### config.mk
export PLATFORM = asap7
export DESIGN_NAME = fft_out_buffer_ctrl
export DESIGN_NICKNAME = d
export VERILOG_FILES = /design/src/rtl/fft_out_buffer_ctrl.sv
export SDC_FILE = /design/constraint.sdc
export NUM_CORES = 1
export LEC_CHECK = 0
export ABC_CLOCK_PERIOD_IN_PS = 680
export BUFFER_PORTS_ARGS = -buffer_cell BUFx2_ASAP7_75t_R
export CAP_MARGIN = 40
export CORE_ASPECT_RATIO = 1.4
export CORE_MARGIN = 1.2
export CORE_UTILIZATION = 56
export CORNER = WC
export DETAILED_ROUTE_END_ITERATION = 16
export PLACE_DENSITY = 0.82
export SLEW_MARGIN = 0
export SYNTH_ARGS = -nofsm -noshare
export SYNTH_HDL_FRONTEND = slang
export SYNTH_SLANG_ARGS = --single-unit
### constraint.sdc
# times in ps, capacitances in fF
create_clock -name clock -period 680 [get_ports clock]
set_input_delay 68 -clock clock [delete_from_list [all_inputs] [get_ports clock]]
set_output_delay 68 -clock clock [all_outputs]
set_load 1 [all_outputs]
### src/rtl/fft_out_buffer_ctrl.sv
// Ping-pong output buffer controller for an FFT core.
// One RAM is filled from the core's unload port, addressed by bin index,
// while the other is drained in natural order through a valid/ready port.
// The roles swap only when a frame is complete and the reader is free.
// If the reader is still busy, the completed frame is dropped and the
// sticky overflow flag is raised.

module fft_out_buffer_ctrl (
  input  logic       clock,
  input  logic       reset,
  input  logic       dv_fft_core,
  input  logic [9:0] xk_index,
  input  logic       rd_ready,
  output logic       sel_ram,
  output logic       wr_en_ram_0,
  output logic       wr_en_ram_1,
  output logic [9:0] addr_ram_0,
  output logic [9:0] addr_ram_1,
  output logic       rd_valid,
  output logic       rd_last,
  output logic       overflow
);

  typedef enum logic [1:0] {
    R_IDLE    = 2'd0,
    R_FETCH   = 2'd1,
    R_PRESENT = 2'd2
  } rd_state_t;

  localparam logic [9:0] LAST_IDX = 10'd1023;

  rd_state_t  state_r;
  rd_state_t  state_nxt_s;
  logic [9:0] wr_cnt_r;
  logic [9:0] rd_cnt_r;
  logic [9:0] rd_cnt_nxt_s;
  logic       sel_ram_r;
  logic       rd_valid_r;
  logic       rd_last_r;
  logic       overflow_r;
  logic       frame_end_s;
  logic       read_free_s;
  logic       swap_s;

  // Frame completion is purely count based; bin indices are never checked.
  assign frame_end_s = dv_fft_core && (wr_cnt_r == LAST_IDX);

  // The reader counts as free if it is idle, or if it is handing off its
  // final sample in this very cycle.
  assign read_free_s = (state_r == R_IDLE) ||
                       ((state_r == R_PRESENT) && rd_last_r && rd_ready);

  assign swap_s = frame_end_s && read_free_s;

  // Read FSM next state and next read address.
  always_comb begin
    state_nxt_s  = state_r;
    rd_cnt_nxt_s = rd_cnt_r;
    case (state_r)
      R_IDLE: begin
        if (swap_s) begin
          state_nxt_s  = R_FETCH;
          rd_cnt_nxt_s = 10'd0;
        end else begin
          state_nxt_s  = R_IDLE;
        end
      end
      R_FETCH: begin
        // One cycle of synchronous RAM read latency.
        state_nxt_s = R_PRESENT;
      end
      R_PRESENT: begin
        if (rd_ready) begin
          if (rd_cnt_r == LAST_IDX) begin
            if (swap_s) begin
              // Back-to-back frame: restart at sample 0 without idling.
              state_nxt_s  = R_FETCH;
              rd_cnt_nxt_s = 10'd0;
            end else begin
              state_nxt_s  = R_IDLE;
            end
          end else begin
            state_nxt_s  = R_FETCH;
            rd_cnt_nxt_s = rd_cnt_r + 10'd1;
          end
        end else begin
          state_nxt_s = R_PRESENT;
        end
      end
      default: begin
        state_nxt_s  = R_IDLE;
        rd_cnt_nxt_s = 10'd0;
      end
    endcase
  end

  // State, counters, buffer select and registered status outputs.
  always_ff @(posedge clock or negedge reset) begin
    if (!reset) begin
      state_r    <= R_IDLE;
      rd_cnt_r   <= 10'd0;
      wr_cnt_r   <= 10'd0;
      sel_ram_r  <= 1'b0;
      rd_valid_r <= 1'b0;
      rd_last_r  <= 1'b0;
      overflow_r <= 1'b0;
    end else begin
      state_r    <= state_nxt_s;
      rd_cnt_r   <= rd_cnt_nxt_s;
      rd_valid_r <= (state_nxt_s == R_PRESENT);
      rd_last_r  <= (state_nxt_s == R_PRESENT) && (rd_cnt_nxt_s == LAST_IDX);
      if (dv_fft_core) begin
        wr_cnt_r <= wr_cnt_r + 10'd1;
      end else begin
        wr_cnt_r <= wr_cnt_r;
      end
      if (swap_s) begin
        sel_ram_r <= ~sel_ram_r;
      end else begin
        sel_ram_r <= sel_ram_r;
      end
      if (frame_end_s && !read_free_s) begin
        overflow_r <= 1'b1;
      end else begin
        overflow_r <= overflow_r;
      end
    end
  end

  // Write enables are gated by reset so nothing is written while held.
  assign wr_en_ram_0 = reset && dv_fft_core && !sel_ram_r;
  assign wr_en_ram_1 = reset && dv_fft_core &&  sel_ram_r;

  // Fill RAM takes the bin index, read RAM takes the read counter.
  assign addr_ram_0 = sel_ram_r ? rd_cnt_r : xk_index;
  assign addr_ram_1 = sel_ram_r ? xk_index : rd_cnt_r;

  assign sel_ram  = sel_ram_r;
  assign rd_valid = rd_valid_r;
  assign rd_last  = rd_last_r;
  assign overflow = overflow_r;

endmodule

# Word-level counts from Yosys, hierarchy flattened
# Index checks and enable logic that the tools add are counted.
# Widths: inputs -> output; s select.
dict set report word_totals {
  regBits 26
  in_bits 14
  output_inout_bits 26
  word_cells 39
}
dict set report classes {
  n_addsub 2
  n_eq_ne 6
  muxes 10
  bitwise_logic 1
  n_reduce_logical 13
}
# op n
set op_table {}
lappend op_table {{$mux 10} 5}
lappend op_table {{$eq 10x10->1 const B} 3}
lappend op_table {{$pmux 10 s3} 1}
lappend op_table {{$add 10x1->10 const B} 2}
lappend op_table {{$logic_and 1x1->1} 9}
lappend op_table {{$pmux 2 s3} 1}
lappend op_table {{$eq 2x2->1 const B} 2}
lappend op_table {{$mux 2} 2}
lappend op_table {{$eq 2x1->1 const B} 1}
lappend op_table {{$logic_not 1->1} 2}
lappend op_table {{$logic_not 2->1} 1}
lappend op_table {{$logic_or 1x1->1} 1}
lappend op_table {{$mux 1} 1}
lappend op_table {{$not 1->1} 1}

# Depth between registers and ports, before layout
dict set report logic_depth {
  word_depth 11
  ltp_mapped 10
  mapped_depth_nobuf 7
}

# Least setup slack after synthesis
# Ideal clock, no wire load.
dict set report synth_path {
  path_type {register to register}
  from {register rd_cnt_r[0]}
  to {register rd_last_r (netlist: rd_last)}
  setup_ps 36.1
  arrival_ps 522.3
  required_time_ps 643.9
  path_slack_ps 121.7
  stages_incl_launch_ff 10
  path_buffers 2
  synth_period_minus_slack_ps 558.3
  cell_sequence {DFFASRHQNx1 -> BUFx6f -> OR3x1 -> OR4x1 -> NOR2x2 -> AND2x4 -> OA211x2 -> BUFx6f -> AND5x1 -> AND5x2}
}
dict set report synth_between {
  elab_chain_len 6
  word_cells_on_any_way 12
  cone_classes {add/sub: 1; eq/ne: 3; mux: 7; reduce/logical: 1}
}
# element line
set synth_lines {}
lappend synth_lines {{from (decl)} 35} ;# logic [9:0] rd_cnt_r;
lappend synth_lines {{from (signal assigned)} 109} ;# rd_cnt_r <= rd_cnt_nxt_s;
lappend synth_lines {{$add 10x1->10, or another cell as far along} 84} ;# rd_cnt_nxt_s = rd_cnt_r + 10'd1;
lappend synth_lines {{$mux 10} 74} ;# if (rd_cnt_r == LAST_IDX) begin
lappend synth_lines {{$mux 10} 73} ;# if (rd_ready) begin
lappend synth_lines {{$pmux 10 s3 (*)} 59} ;# case (state_r)
lappend synth_lines {{net rd_cnt_nxt_s[0]} 36} ;# logic [9:0] rd_cnt_nxt_s;
lappend synth_lines {{$eq 10x10->1 (*)} 111} ;# rd_last_r <= (state_nxt_s == R_PRESENT) && (rd_cnt_nxt_s == LAST_IDX);
lappend synth_lines {{$logic_and 1x1->1 (*)} 111}
lappend synth_lines {{to (signal assigned)} 111}
lappend synth_lines {{to (decl)} 39} ;# logic rd_last_r;
# The timed path passes the listed nets; every way through them passes the cells marked *.
# A chain may end at the register's enable or synchronous reset.

# Final worst setup path
dict set report layout_path {
  from {register rd_cnt_r[1]}
  to {register rd_last_r (netlist: rd_last)}
}
dict set report layout_between {
  elab_chain_len 6
  word_cells_on_any_way 12
  cone_classes {add/sub: 1; eq/ne: 3; mux: 7; reduce/logical: 1}
}
# element line
set layout_lines {}
lappend layout_lines {{$add 10x1->10, or another cell as far along} 84}
lappend layout_lines {{$mux 10 or $mux 2 (tied branches)} 74}
lappend layout_lines {{$mux 10 or $mux 2 (tied branches)} 73}
lappend layout_lines {{$pmux 10 s3 or $pmux 2 s3 (tied branches)} 59}
lappend layout_lines {{$eq 10x10->1 or $eq 2x2->1 (tied branches)} 111}
lappend layout_lines {{$logic_and 1x1->1 (*)} 111}
# Mark *: on every way between the ends. The rest lies on a longest branch, timed or not.

==> reports/qor.csv <==
stage;metric;value;unit
timing;Tmin final;568;ps
setup_path;crit path launch type;flop;
synthesis;Synth cell types;28;
layout;share of post-route cells with drive strength above 1;41.2;%
layout;n_diodes;0;
layout;commonest non-fill, non-tap cell in the layout;BUFx2;
timing;Max transition margin;46.8;%
setup_path;Crit path arrival time;616;ps
grt;grt M3 use;15.1;%
routing;vias per cell;6.23;
min_path;Worst Hold Class;input port to asynchronous set/reset pin;
synthesis;Synth Instances;191;
synthesis;Primary FF master, synth;DFFASRHQNx1;
layout;area occupied by multi-input gates;14.4;um^2
timing;worst hold slack;11.5;ps
clocking;Max Root-Sink Buffers;2;
routing;initial DRC count;53;
power_and_ir_drop;PwrDens;4580;mW/mm^2
floorplan;core area;44.4;um^2
routing;vias;1920;
routing;First-pass DRT Iterations;2;
grt;M2 Track Usage GR;14.5;%
job;max_cap viols;0;
setup_path;Reg-to-Reg Start;rd_cnt_r[1];
routing;Antenna Nets Post-Route;0;
routing;post-DR wirelength/cell;1.57;um
grt;GRT Max-Usage Layer;M3;
floorplan;die span in x;8.12;um
setup_path;reg2reg path depth;7;
synthesis;sequential fraction of the synthesis area;36.9;%
placement;Post-DP HPWL;399;um
timing;clk_skew;7.45;ps
setup_path;Critical Path End Type;flop;
clocking;CTS tree;built;
setup_path;Crit path required time;729;ps
grt;gr usage total;7.02;%
routing;drc violations;0;
clocking;TritonCTS Buffers;3;
clocking;CTS sink cnt;25;
setup_path;critical path class;flop to flop;
floorplan;DIE AREA;84.6;um^2
layout;Syn-to-layout area delta;20.2;%
timing;Worst Max-Slew Pin Slew;170;ps
timing;final worst setup slack;112;ps
placement;DP Area;30.4;um^2
clocking;clk slew on worst S/H paths;62;ps
setup_path;reg-to-reg setup timing slack;112;ps
timing;RSZ-0062 raised after global routing;false;
layout;Reg area;9.48;um^2
placement;DP Worst Slack;124;ps
clocking;H-tree Lvls;1;
clocking;Setup Fix Bufs, Post-CTS;0;
clocking;CTS resizes;0;
run_status;status;finished clean;
floorplan;Ports;40;
synthesis;Yosys Warn Count;1;
floorplan;# rows;29;
power_and_ir_drop;VDD IR max;0.00172;V
placement;Port Buffer Count;39;
timing;Fmax;1760;MHz
setup_path;reg-to-reg endpoint;rd_last;
timing;fin. max-slew vios;0;
timing;final worst path period share;83.5;%
grt;total grt overflow;0;
synthesis;flops & latches, synth;25;
timing;final setup violating endpoints;0;
clocking;clk root buf;BUFx2;
clocking;Clock Latency Late Sink;74;ps
power_and_ir_drop;Leak;325;nW
layout;fin nets;265;
grt;number of global-route vias before repair;1773;
floorplan;Initial Utilization;57.8;%
layout;Finished Cell Area;30.9;um^2
layout;most frequent cells in the layout;BUFx2, DFFASRHQNx1, TIEHIx1, OA21x2, AO21x1;
routing;Routed WL;484;um
synthesis;Syn Area/Cell;0.134;um^2
clocking;CTS Hold Bufs;0;
placement;Final GP Congestion;0.486;
timing;Final Hold Vio Count;0;
synthesis;Async SR Flop Fraction;100;%
grt;first-pass GRT wire length;796;um
layout;Fill cells;270;
setup_path;worst-path maximum fanout;10;
grt;pin count of the biggest net entering global routing;28;
floorplan;Chip Height;10.4;um
synthesis;Mapped Area;25.7;um^2
grt;grt M4 use;1.77;%
timing;setup tns final;0;ps
-- critical path, cell delays in order (launching register included) --
cell         delay, ps
DFFASRHQNx1        129
OR3x1               79
OR4x1               90
NOR2x2              24
AND2x4              45
OA211x2             47
AND5x1              65
AND5x2              61
-- stage by stage --
step / total power, mW / utilization (%) / instances
after floorplan: 0.111 / - / 215
after global placement: 0.124 / 68.6 / 304
after detailed placement: 0.125 / 68.6 / 304
after CTS: 0.142 / 69.5 / 308
after global routing: 0.148 / 69.5 / 308
final: 0.141 / 69.5 / 308
-- layer usage --
metal  routed length [um]  vias up  part of all wire, %
M5                     16        0                  3.3
M1                      -      756                    -
M6                      0        0                    0
M3                    255      106                   53
M2                    169     1043                   35
M4                     43       15                  8.9
M7                      0        -                    0
-- logic make-up after synthesis --
kind of cell	share of synthesized area, %
AND/OR/NAND/NOR	24.6
AO/OA/AOI/OAI	25.9
buffers and inverters	6.76
flip-flops	36.9
XOR/XNOR	5.62
other	0.170
-- registers in the layout (all words and copies together) (netlist names) --
name	cells
overflow	1
rd_cnt_r	10
rd_last	1
rd_valid	1
sel_ram	1
state_r	1
wr_cnt_r	10
-- layout make-up --
| type | count | share of cell area (%) |
|---|---|---|
| Clock buffer | 4 | 1.37 |
| Inverter | 16 | 2.27 |
| Multi-Input combinational cell | 138 | 46.7 |
| Sequential cell | 25 | 30.7 |
| Tap cell | 58 | 5.48 |
| Tie cell | 25 | 3.54 |
| Timing Repair Buffer | 42 | 9.92 |
-- worst max path at each step --
stage	from	slack (ps)	end	cells after the start
after floorplan	rd_cnt_r[0]	122	rd_last	9
after global placement	rd_cnt_r[1]	129	rd_last	7
after detailed placement	rd_cnt_r[1]	124	rd_last	7
after CTS	rd_cnt_r[1]	116	rd_last	7
after global routing	rd_cnt_r[1]	102	rd_last	7
final	rd_cnt_r[1]	112	rd_last	7
-- power by group --
group          switching (mW)  internal (mW)  leakage, nW  total, mW
clock                 0.00983        0.00842         7.07     0.0183
sequential             0.0101         0.0421         54.8     0.0523
combinational          0.0318         0.0388          263     0.0709
-- Yosys cell counts (6+ instances only) --
cell	number	area share [%]
OA21x2	20	8.0
AND3x1	6	2.0
INVx1	16	2.7
DFFASRHQNx1	25	37
OAI21x1	9	4.1
NAND2x1	14	4.8
BUFx2	7	2.0
AND2x2	13	4.4
AO21x1	18	6.1
OR3x1	14	4.8
NOR2x1	6	2.0
(Power assumes the default switching activity.)
